**src/rtl/mips_mc_pkg.sv**
```systemverilog
// Shared types and encodings for the multicycle MIPS control unit.
package mips_mc_pkg;

    // Controller states; S_SPARE is never entered and recovers to FETCH.
    typedef enum logic [3:0] {
        S_FETCH   = 4'd0,
        S_DECODE  = 4'd1,
        S_MEMADR  = 4'd2,
        S_MEMRD   = 4'd3,
        S_MEMWB   = 4'd4,
        S_MEMWR   = 4'd5,
        S_RTYPEEX = 4'd6,
        S_RTYPEWB = 4'd7,
        S_BEQEX   = 4'd8,
        S_BNEEX   = 4'd9,
        S_IMMEX   = 4'd10,
        S_IMMWB   = 4'd11,
        S_JEX     = 4'd12,
        S_JALEX   = 4'd13,
        S_SPARE   = 4'd14
    } state_t;

    // How the ALU decoder should interpret the current state.
    typedef enum logic [2:0] {
        CLS_NONE  = 3'd0,
        CLS_ADD   = 3'd1,
        CLS_SUB   = 3'd2,
        CLS_RTYPE = 3'd3,
        CLS_IMM   = 3'd4
    } alu_cls_t;

    // Opcodes (instr[31:26])
    localparam logic [5:0] OP_RTYPE = 6'b000000;
    localparam logic [5:0] OP_J     = 6'b000010;
    localparam logic [5:0] OP_JAL   = 6'b000011;
    localparam logic [5:0] OP_BEQ   = 6'b000100;
    localparam logic [5:0] OP_BNE   = 6'b000101;
    localparam logic [5:0] OP_ADDI  = 6'b001000;
    localparam logic [5:0] OP_SLTI  = 6'b001010;
    localparam logic [5:0] OP_ANDI  = 6'b001100;
    localparam logic [5:0] OP_ORI   = 6'b001101;
    localparam logic [5:0] OP_LW    = 6'b100011;
    localparam logic [5:0] OP_SW    = 6'b101011;

    // R-type functs (instr[5:0])
    localparam logic [5:0] FN_ADD = 6'b100000;
    localparam logic [5:0] FN_SUB = 6'b100010;
    localparam logic [5:0] FN_AND = 6'b100100;
    localparam logic [5:0] FN_OR  = 6'b100101;
    localparam logic [5:0] FN_SLT = 6'b101010;

    // ALU operation codes
    localparam logic [2:0] ALU_AND = 3'b000;
    localparam logic [2:0] ALU_OR  = 3'b001;
    localparam logic [2:0] ALU_ADD = 3'b010;
    localparam logic [2:0] ALU_SUB = 3'b110;
    localparam logic [2:0] ALU_SLT = 3'b111;

    // Datapath mux select encodings
    localparam logic [1:0] WD_ALUOUT = 2'b00;
    localparam logic [1:0] WD_DATA   = 2'b01;
    localparam logic [1:0] WD_PC     = 2'b10;
    localparam logic [1:0] RD_RT     = 2'b00;
    localparam logic [1:0] RD_RD     = 2'b01;
    localparam logic [1:0] RD_RA     = 2'b10;
    localparam logic [1:0] SRCB_B     = 2'b00;
    localparam logic [1:0] SRCB_FOUR  = 2'b01;
    localparam logic [1:0] SRCB_IMM   = 2'b10;
    localparam logic [1:0] SRCB_IMMSH = 2'b11;
    localparam logic [1:0] PC_ALURES = 2'b00;
    localparam logic [1:0] PC_ALUOUT = 2'b01;
    localparam logic [1:0] PC_JUMP   = 2'b10;

    // States whose exit to FETCH completes an instruction.
    function automatic logic is_retire_state(input state_t s);
        case (s)
            S_MEMWB, S_MEMWR, S_RTYPEWB, S_BEQEX, S_BNEEX,
            S_IMMWB, S_JEX, S_JALEX: return 1'b1;
            default:                 return 1'b0;
        endcase
    endfunction

endpackage

```
**src/rtl/mips_mc_aludec.sv**
```systemverilog
// ALU decoder: maps the state class plus op/funct to the ALU operation,
// immediate extension mode and an unsupported-funct flag.
module mips_mc_aludec
    import mips_mc_pkg::*;
(
    input  alu_cls_t   cls,
    input  logic [5:0] op,
    input  logic [5:0] funct,
    output logic [2:0] alucontrol,
    output logic       immext,
    output logic       funct_illegal
);

    // Per-class operation select; idle classes fall to AND (all zero).
    always_comb begin
        alucontrol    = ALU_AND;
        immext        = 1'b0;
        funct_illegal = 1'b0;
        case (cls)
            CLS_ADD: alucontrol = ALU_ADD;
            CLS_SUB: alucontrol = ALU_SUB;
            CLS_RTYPE: begin
                case (funct)
                    FN_ADD:  alucontrol = ALU_ADD;
                    FN_SUB:  alucontrol = ALU_SUB;
                    FN_AND:  alucontrol = ALU_AND;
                    FN_OR:   alucontrol = ALU_OR;
                    FN_SLT:  alucontrol = ALU_SLT;
                    default: funct_illegal = 1'b1;
                endcase
            end
            CLS_IMM: begin
                case (op)
                    OP_SLTI: alucontrol = ALU_SLT;
                    OP_ANDI: begin alucontrol = ALU_AND; immext = 1'b1; end
                    OP_ORI:  begin alucontrol = ALU_OR;  immext = 1'b1; end
                    default: alucontrol = ALU_ADD;
                endcase
            end
            default: ;
        endcase
    end

endmodule

```
**src/rtl/mips_mc_control.sv**
```systemverilog
// Multicycle MIPS control FSM with memory wait states and a retired
// instruction counter. Outputs are a Moore decode of the state, qualified
// only by ready (FETCH) and zero (branches).
module mips_mc_control
    import mips_mc_pkg::*;
#(
    parameter bit MEM_WAIT_EN = 1'b1,
    parameter int CNT_W       = 32
) (
    input  logic             clk,
    input  logic             reset,
    input  logic [5:0]       op,
    input  logic [5:0]       funct,
    input  logic             zero,
    input  logic             mem_ready,
    output logic             pcen,
    output logic             memread,
    output logic             memwrite,
    output logic             irwrite,
    output logic             regwrite,
    output logic             alusrca,
    output logic             iord,
    output logic [1:0]       memtoreg,
    output logic [1:0]       regdst,
    output logic [1:0]       alusrcb,
    output logic [1:0]       pcsrc,
    output logic             immext,
    output logic [2:0]       alucontrol,
    output logic [CNT_W-1:0] instret,
    output logic             illegal
);

    state_t   state, state_nxt;
    alu_cls_t cls;
    logic     ready;
    logic     pcwrite, branch, branchne;
    logic     op_illegal, funct_illegal;
    logic     retire;

    assign ready = MEM_WAIT_EN ? mem_ready : 1'b1;

    // State register; reset abandons any access in flight.
    always_ff @(posedge clk or posedge reset) begin
        if (reset) state <= S_FETCH;
        else       state <= state_nxt;
    end

    // ALU class depends on state only, kept apart so the decoder's
    // funct_illegal can feed next-state without a combinational loop.
    always_comb begin
        cls = CLS_NONE;
        case (state)
            S_FETCH, S_DECODE, S_MEMADR: cls = CLS_ADD;
            S_BEQEX, S_BNEEX:            cls = CLS_SUB;
            S_RTYPEEX:                   cls = CLS_RTYPE;
            S_IMMEX, S_IMMWB:            cls = CLS_IMM;
            default:                     cls = CLS_NONE;
        endcase
    end

    mips_mc_aludec u_aludec (
        .cls           (cls),
        .op            (op),
        .funct         (funct),
        .alucontrol    (alucontrol),
        .immext        (immext),
        .funct_illegal (funct_illegal)
    );

    // Next-state and Moore output decode.
    always_comb begin
        state_nxt  = state;
        memread    = 1'b0;
        memwrite   = 1'b0;
        irwrite    = 1'b0;
        regwrite   = 1'b0;
        alusrca    = 1'b0;
        iord       = 1'b0;
        memtoreg   = WD_ALUOUT;
        regdst     = RD_RT;
        alusrcb    = SRCB_B;
        pcsrc      = PC_ALURES;
        pcwrite    = 1'b0;
        branch     = 1'b0;
        branchne   = 1'b0;
        op_illegal = 1'b0;
        case (state)
            S_FETCH: begin
                memread = 1'b1;
                alusrcb = SRCB_FOUR;
                irwrite = ready;
                pcwrite = ready;
                if (ready) state_nxt = S_DECODE;
            end
            S_DECODE: begin
                alusrcb = SRCB_IMMSH;
                case (op)
                    OP_LW, OP_SW:                      state_nxt = S_MEMADR;
                    OP_RTYPE:                          state_nxt = S_RTYPEEX;
                    OP_BEQ:                            state_nxt = S_BEQEX;
                    OP_BNE:                            state_nxt = S_BNEEX;
                    OP_ADDI, OP_SLTI, OP_ANDI, OP_ORI: state_nxt = S_IMMEX;
                    OP_J:                              state_nxt = S_JEX;
                    OP_JAL:                            state_nxt = S_JALEX;
                    default: begin
                        op_illegal = 1'b1;
                        state_nxt  = S_FETCH;
                    end
                endcase
            end
            S_MEMADR: begin
                alusrca   = 1'b1;
                alusrcb   = SRCB_IMM;
                state_nxt = (op == OP_SW) ? S_MEMWR : S_MEMRD;
            end
            S_MEMRD: begin
                memread = 1'b1;
                iord    = 1'b1;
                if (ready) state_nxt = S_MEMWB;
            end
            S_MEMWB: begin
                regwrite  = 1'b1;
                memtoreg  = WD_DATA;
                state_nxt = S_FETCH;
            end
            S_MEMWR: begin
                memwrite = 1'b1;
                iord     = 1'b1;
                if (ready) state_nxt = S_FETCH;
            end
            S_RTYPEEX: begin
                alusrca   = 1'b1;
                state_nxt = funct_illegal ? S_FETCH : S_RTYPEWB;
            end
            S_RTYPEWB: begin
                regwrite  = 1'b1;
                regdst    = RD_RD;
                state_nxt = S_FETCH;
            end
            S_BEQEX: begin
                alusrca   = 1'b1;
                pcsrc     = PC_ALUOUT;
                branch    = 1'b1;
                state_nxt = S_FETCH;
            end
            S_BNEEX: begin
                alusrca   = 1'b1;
                pcsrc     = PC_ALUOUT;
                branchne  = 1'b1;
                state_nxt = S_FETCH;
            end
            S_IMMEX: begin
                alusrca   = 1'b1;
                alusrcb   = SRCB_IMM;
                state_nxt = S_IMMWB;
            end
            S_IMMWB: begin
                regwrite  = 1'b1;
                state_nxt = S_FETCH;
            end
            S_JEX: begin
                pcsrc     = PC_JUMP;
                pcwrite   = 1'b1;
                state_nxt = S_FETCH;
            end
            S_JALEX: begin
                pcsrc     = PC_JUMP;
                pcwrite   = 1'b1;
                regwrite  = 1'b1;
                regdst    = RD_RA;
                memtoreg  = WD_PC;
                state_nxt = S_FETCH;
            end
            default: state_nxt = S_FETCH;
        endcase
    end

    // funct_illegal is only ever raised in RTYPEEX (the only CLS_RTYPE state).
    assign illegal = op_illegal | funct_illegal;
    assign pcen    = pcwrite | (branch & zero) | (branchne & ~zero);
    assign retire  = (state_nxt == S_FETCH) && is_retire_state(state);

    // Retired-instruction counter, wraps naturally.
    always_ff @(posedge clk or posedge reset) begin
        if (reset)       instret <= '0;
        else if (retire) instret <= instret + CNT_W'(1);
    end

endmodule

```
**config.mk**
```make
export PLATFORM = asap7
export DESIGN_NAME = mips_mc_control
export DESIGN_NICKNAME = d
export VERILOG_FILES = /design/src/rtl/mips_mc_pkg.sv /design/src/rtl/mips_mc_aludec.sv /design/src/rtl/mips_mc_control.sv
export SDC_FILE = /design/constraint.sdc
export NUM_CORES = 1
export LEC_CHECK = 0
export BUFFER_PORTS_ARGS = -buffer_cell BUFx2_ASAP7_75t_R
export CAP_MARGIN = 5
export CELL_PAD_IN_SITES_DETAIL_PLACEMENT = 0
export CELL_PAD_IN_SITES_GLOBAL_PLACEMENT = 1
export CORE_ASPECT_RATIO = 0.6
export CORE_MARGIN = 3
export CORE_UTILIZATION = 46
export CORNER = BC
export DETAILED_ROUTE_END_ITERATION = 10
export PLACE_DENSITY = 0.92
export SLEW_MARGIN = 20
export SYNTH_ARGS = -nofsm -noshare
export SYNTH_HDL_FRONTEND = slang
export SYNTH_SLANG_ARGS = --single-unit
```
**constraint.sdc**
```tcl
# times in ps, capacitances in fF
create_clock -name clk -period 410 [get_ports clk]
set_clock_uncertainty 20 [all_clocks]
set_input_delay 82 -clock clk [delete_from_list [all_inputs] [get_ports clk]]
set_output_delay 82 -clock clk [all_outputs]
set_load 2 [all_outputs]
```
==> results of run 1 <==
## tightest hold or removal path, stage by stage, from the launching register on
cell	delay (ps)
DFFASRHQNx1	39
INVx1	9
XNOR2x1	7
## cells by family (layout without fill, tap and decap cells)
logic type | after synthesis | count (layout) | share of synthesized area
DFF | 36 | 36 | 0.384
buffers and inverters | 65 | 127 | 0.0968
xor gates and xnor gates | 30 | 30 | 0.136
AOI/OAI and AO/OA | 41 | 41 | 0.125
other | 1 | 36 | 0.00123
and+or+nand+nor | 97 | 97 | 0.256
## power by group through the flow
stage	Clock (mW)	Sequential, mW	Combinational, mW
floorplan	0	0.168	0.220
global placement	0	0.179	0.270
detailed placement	0	0.179	0.270
CTS	0.0920	0.176	0.271
global route	0.0954	0.179	0.284
finish	0.0907	0.177	0.268
## metrics by stage
| step | cells | power, mW | util | setup slack [ps] | hold slack, ps |
|---|---|---|---|---|---|
| floorplan | 305 | 0.388 | - | 121 | 25.2 |
| global placement | 408 | 0.448 | 0.579 | 97.1 | 21.8 |
| detailed placement | 408 | 0.450 | 0.579 | 93.8 | 21.8 |
| CTS | 415 | 0.540 | 0.590 | 60.4 | 22.0 |
| global route | 415 | 0.558 | 0.590 | 47.6 | 23.2 |
| finish | 415 | 0.535 | 0.590 | 56.8 | 21.6 |
## layer usage
metal,global-route usage,part of all wire,vias to the layer above
M6,0,0,0
M7,0,0,-
M3,0.0792,0.43,177
M1,-,-,1073
M4,0.0224,0.13,50
M2,0.105,0.37,1515
M5,0.0235,0.078,0
## layout by cell type, fill, tap and decap left out
master,count
OA21x2,7
AOI21x1,3
XNOR2x1,2
DFFASRHQNx1,36
AND4x1,6
XNOR2x2,28
OR4x1,15
NOR2x1,5
AO221x1,3
NAND2x1,4
BUFx12,1
OR3x1,22
TIEHIx1,36
AND5x1,2
OR5x1,9
OR2x2,5
BUFx2,68
AO21x1,13
AOI211x1,1
OAI21x1,4
AND2x2,14
AO32x1,5
BUFx3,3
BUFx4,5
AND3x1,15
INVx1,50
OA211x2,5
## sequential cells by signal (all words and copies together), names as in the netlist
register / flops
instret: 32
state: 4
## final cells by class
cell class	instances	area share
timing repair buffer	70	0.119
clock buffer	7	0.0189
sequential	36	0.316
tap	48	0.0324
inverter	50	0.0507
tie	36	0.0365
multi-input combinational	168	0.426
## worst max-delay path by stage
stage                          endpoint  slack [ps]               start
after global routing      alucontrol[0]          48  state[1]$_DFF_PP0_
after floorplan           alucontrol[0]         121               op[4]
after global placement          illegal          97               op[2]
after detailed placement        illegal          94               op[2]
final                     alucontrol[0]          57  state[1]$_DFF_PP0_
after CTS                 alucontrol[0]          60  state[1]$_DFF_PP0_
==> impl_metrics.csv, run 1 <==
group,metric,value,unit
floorplan,row_count,24,
global_routing,grt_pass1_wl,1340,um
timing,rsz0062_at_grt,"no",
worst_setup_path,crit_buf_inv,3,
clock_network,clock_latency,41,ps
synth,postSynthAreaPerCell,0.132,um^2
timing,tns,0,ps
drt,wl_per_cell,2.11,um
worst_setup_path,critical_path.max_fanout,18,
worst_setup_path,cp-start-kind,"register",
worst_setup_path,reg2reg_depth,5,
clock_network,root_buffer,"BUFx4",
clock_network,cts_made_buffers,5,
synth,dominantRegCellSynth,"DFFASRHQNx1",
worst_setup_path,cp.depth,7,
synth,synth-seq-cells,36,
hold_path,hold_depth,2,
timing,period_needed,353,ps
drt,firstDrtPassIters,4,
clock_network,clock_sinks,36,
worst_setup_path,setup.worst_path.end_class,"primary output",
floorplan,die_w,17.3,um
finish,fillers,412,
drt,wl_m2,322,um
synth,yosysWarnings,1,
floorplan,die_area,222,um^2
clock_network,cts_setup_buffers,0,
synth,yosys-top-cells-area,"DFFASRHQNx1, XNOR2x2, INVx1",
global_routing,grt_overflow_total,0,
worst_setup_path,worstSetupPathType,"register to primary output",
pwr,power_frac_comb,0.501,
pwr,p_seq_frac,0.330,
hold_path,hold_path.class,"register to register",
drt,dr.first_iter.drc_count,111,
pwr,cellPowerDensity,12400,nW/um^2
finish,regArea,13.6,um^2
placed_design,place_area,42.4,um^2
drt,dr_wl_m4,110,um
worst_setup_path,crit_path_top_delay_cell,"DFFASRHQNx1",
hold_path,worstHoldStart,"instret[31]$_DFFE_PP0P_",
run,cap_violations,0,
drt,route.detailed.drc,0,
clock_network,h-tree-depth,2,
synth,syn_area,35.5,um^2
placed_design,dp_hpwl,716,um
pwr,clock_power_share,0.169,
worst_setup_path,slowest_delay,39,ps
placed_design,gp_congestion,0.557,
worst_setup_path,r2r_start,"instret[1]$_DFFE_PP0P_",
synth,ys_types,27,
clock_network,clkTransAtPathRegs,16,ps
drt,vias,2815,
finish,drive_above_1_share,0.371,
pwr,p_sw,0.208,mW
clock_network,cts_tree,"done",
finish,final_area,43.2,um^2
drt,routed_wl,876,um
drt,ant_nets,0,
worst_setup_path,timing.rr.end,"instret[22]$_DFFE_PP0P_",
pwr,sw_frac_of_total,0.388,
floorplan,fp.coreArea,73.1,um^2
drt,m3_length,375,um
timing,period_share,0.861,
floorplan,ioPinCount,68,
synth,ys_async_sr_fraction,1.00,
global_routing,grt_max_degree,37,
worst_setup_path,worstPathRequired,308,ps
synth,synth.largest_area_cell,"DFFASRHQNx1",
global_routing,grt.total_usage,0.0467,
floorplan,start_util,0.486,
synth,yosys-top-cells-count,"INVx1, DFFASRHQNx1, XNOR2x2",
finish,area_delta_synth_final,21.5,%
timing,final_hold_viol_count,0,
timing,tightest_slew,218,ps
status,outcome,"complete, no violations",
pwr,p_leak,25.6,nW
synth,synth_top_cell_area_share,0.384,
timing,max_freq,2830,MHz
finish,final_net_count,383,
clock_network,cts_resized,0,
global_routing,grt_pass1_vias,2542,
worst_setup_path,critPathTopFamily,"simple AND/OR/NAND/NOR gates",
synth,synth_most_common_cell,"INVx1",
clock_network,cts_hold_buf,0,
synth,syn_inst,270,
pwr,intPower,0.327,mW
floorplan,die_h,12.8,um
worst_setup_path,cp.arrival,251,ps
timing,slew_viol_final,0,
finish,multiInputGateArea,18.4,um^2
hold_path,min_to,"instret[31]$_DFFE_PP0P_",
worst_setup_path,path_cells,"BUFx3 > INVx1 > AND2x2 > AND4x1 > AND3x1 > AO221x1 > BUFx2",
synth,synth_seq_area_share,0.384,
worst_setup_path,r2r_setup_slack,111,ps
timing,max-slew-margin-rel,0.319,
placed_design,port_buffers,67,
pwr,ir_worst_vdd,0.00562,V
timing,setup_viol,0,
clock_network,clockBufferDepth,2,
finish,num_antenna_cells,0,
drt,vias_per_cell,6.78,
Note: power is estimated with default switching activity, not from simulation.
==> run 2: changes to the inputs <==
--- a/config.mk
+++ b/config.mk
@@ -14,8 +14,10 @@
 export CORE_UTILIZATION = 46
 export CORNER = BC
 export DETAILED_ROUTE_END_ITERATION = 10
-export PLACE_DENSITY = 0.92
+export PLACE_DENSITY = 0.91
 export SLEW_MARGIN = 20
 export SYNTH_ARGS = -nofsm -noshare
 export SYNTH_HDL_FRONTEND = slang
+export SYNTH_HIERARCHICAL = 1
+export SYNTH_MINIMUM_KEEP_SIZE = 0
 export SYNTH_SLANG_ARGS = --single-unit
==> impl_metrics.csv, run 2 <==
group,metric,value,unit
status,outcome,"complete, no violations",
finish,regMostFlops,"instret",
clock_network,clock_sinks,36,
timing,period_needed,370,ps
worst_setup_path,r2r_start,"state[1]$_DFF_PP0_",
worst_setup_path,crit_path_top_delay_cell,"DFFASRHQNx1",
worst_setup_path,r2r_setup_slack,49,ps
timing,max_freq,2700,MHz
floorplan,die_w,17.6,um
timing,tightest_slew,228,ps
pwr,ir_worst_vdd,0.00301,V
synth,syn_inst,278,
drt,dr.first_iter.drc_count,101,
finish,area_delta_synth_final,22.1,%
worst_setup_path,crit_top_cell,"AND2x2",
pwr,sw_frac_of_total,0.392,
floorplan,row_count,24,
synth,ys_async_sr_fraction,1.00,
drt,routed_wl,924,um
timing,finalWorstSetupSlack,40.1,ps
timing,final_hold_viol_count,0,
finish,final_common_cell,"BUFx2",
worst_setup_path,crit_buf_inv,1,
hold_path,hold_path.class,"register to register",
synth,synth_adder_area_share,0,
synth,dominantRegCellSynth,"DFFASRHQNx1",
clock_network,cts_tree,"done",
global_routing,grt.total_usage,0.0486,
synth,synth.largest_area_cell,"DFFASRHQNx1",
global_routing,grt_pass1_wl,1410,um
clock_network,clock_latency,41,ps
synth,postSynthAreaPerCell,0.133,um^2
worst_setup_path,worstSetupPathType,"register to primary output",
global_routing,grt_overflow_total,0,
clock_network,cts_hold_buf,0,
timing,max-slew-margin-rel,0.287,
placed_design,place_ws,55.5,ps
synth,synth_compound_area_frac,0.115,
drt,firstDrtPassIters,2,
placed_design,port_buffers,67,
pwr,p_sw,0.203,mW
finish,final_net_count,397,
hold_path,worstHoldStart,"instret[11]$_DFFE_PP0P_",
run,cap_violations,0,
pwr,p_leak,28.0,nW
finish,num_antenna_cells,0,
drt,wl_per_cell,2.15,um
timing,period_share,0.902,
synth,yosys.area_share.simple,0.295,
clock_network,root_buffer,"BUFx4",
hold_path,hold_depth,1,
worst_setup_path,critical_path.max_fanout,11,
clock_network,clkTransAtPathRegs,15,ps
pwr,power_frac_comb,0.495,
global_routing,grt_max_degree,37,
clock_network,cts_resized,0,
floorplan,ioPinCount,68,
finish,largest_register_ffs,32,
drt,route.detailed.drc,0,
finish,drive_above_1_share,0.382,
synth,yosysWarnings,33,
worst_setup_path,timing.rr.end,"instret[8]$_DFFE_PP0P_",
hold_path,min_to,"instret[11]$_DFFE_PP0P_",
worst_setup_path,cp.arrival,268,ps
pwr,clock_power_share,0.173,
worst_setup_path,cp-start-kind,"register",
timing,rsz0062_at_grt,"no",
pwr,cellPowerDensity,11500,nW/um^2
worst_setup_path,slowest_delay,66,ps
pwr,intPower,0.315,mW
pwr,p_seq_frac,0.333,
synth,yosys-top-cells-area,"DFFASRHQNx1, XNOR2x2, INVx1",
drt,vias,3006,
floorplan,start_util,0.495,
synth,synthXorXnorAreaFrac,0.133,
synth,ys_types,33,
worst_setup_path,critPathTopFamily,"simple AND/OR/NAND/NOR gates",
clock_network,cts_setup_buffers,0,
synth,syn_area,36.9,um^2
synth,synth_most_common_cell,"INVx1",
worst_setup_path,setup.worst_path.end_class,"primary output",
placed_design,place_area,44.2,um^2
synth,synth_top_cell_area_share,0.370,
synth,synth_comb_area_leader,"simple AND/OR/NAND/NOR gates",
timing,setup_viol,0,
finish,biggestRegsByFlops,"instret (32), state (4)",
placed_design,dp_hpwl,756,um
synth,synth-seq-cells,36,
finish,final_area,45.0,um^2
drt,ant_nets,0,
worst_setup_path,path_cells,"AND2x2 > AND2x2 > AO21x1 > NOR2x1 > AND4x1 > AO32x1 > BUFx2",
drt,vias_per_cell,6.99,
placed_design,gp_congestion,0.551,
synth,yosys-top-cells-count,"INVx1, DFFASRHQNx1, XNOR2x2",
floorplan,fp.coreArea,74.5,um^2
clock_network,cts_made_buffers,5,
worst_setup_path,reg2reg_depth,10,
clock_network,clockBufferDepth,2,
timing,slew_viol_final,0,
synth,synth_seq_area_share,0.370,
finish,final_cell_mix,"BUFx2, INVx1, DFFASRHQNx1, TIEHIx1, XNOR2x2",
finish,postLayoutCoreUtil,0.604,
worst_setup_path,worstPathRequired,308,ps
clock_network,h-tree-depth,2,
floorplan,die_area,227,um^2
floorplan,die_h,12.9,um
global_routing,grt_pass1_vias,2621,
timing,tns,0,ps
[run 2: worst max-delay path by stage]
stage | from | endpoint | slack [ps] | cells past startpoint
6_report | state[1]$_DFF_PP0_ | alucontrol[0] | 40 | 7
5_1_grt | state[1]$_DFF_PP0_ | alucontrol[2] | 35 | 7
4_1_cts | state[1]$_DFF_PP0_ | alucontrol[0] | 43 | 7
3_5_place_dp | state[1]$_DFF_PP0_ | instret[4]$_DFFE_PP0P_ | 55 | 10
3_3_place_gp | state[1]$_DFF_PP0_ | instret[4]$_DFFE_PP0P_ | 60 | 10
2_1_floorplan | state[2]$_DFF_PP0_ | instret[12]$_DFFE_PP0P_ | 87 | 12
[run 2: final cells by class]
cell class / instances / area, um^2
Fill cell: 399 / 29.5
Multi-Input combinational cell: 178 / 20.1
Sequential cell: 36 / 13.6
Timing Repair Buffer: 70 / 5.15
Inverter: 54 / 2.38
Tie cell: 36 / 1.57
Tap cell: 48 / 1.40
Clock buffer: 8 / 0.831
[run 2: cells by family (layout without fill, tap and decap cells)]
group,count (synthesis),count (layout)
compound gates,38,38
simple gates,110,110
xor+xnor,30,30
other cells,1,36
flops,36,36
buf+inv,63,132
[run 2: layer usage]
metal | track usage | up-vias | wire (um)
M1 | - | 1120 | -
M2 | 0.113 | 1590 | 343
M3 | 0.0831 | 235 | 397
M4 | 0.0293 | 59 | 136
M5 | 0.0128 | 2 | 47
M6 | 0 | 0 | 0
M7 | 0 | - | 0
[run 2: per-stage QoR]
| step | instances | power [mW] | hold slack (ps) |
|---|---|---|---|
| 5_1_grt | 430 | 0.539 | 28.1 |
| 3_5_place_dp | 422 | 0.433 | 25.6 |
| 2_1_floorplan | 313 | 0.363 | 22.5 |
| 3_3_place_gp | 422 | 0.432 | 25.0 |
| 4_1_cts | 430 | 0.521 | 25.8 |
| 6_report | 430 | 0.518 | 25.5 |
[run 2: power by group through the flow]
stage          Sequential (mW)  Combinational (mW)  Clock (mW)
2_1_floorplan            0.168               0.194           0
3_3_place_gp             0.175               0.257           0
3_5_place_dp             0.175               0.258           0
4_1_cts                  0.172               0.259      0.0903
5_1_grt                  0.174               0.270      0.0943
6_report                 0.172               0.256      0.0894
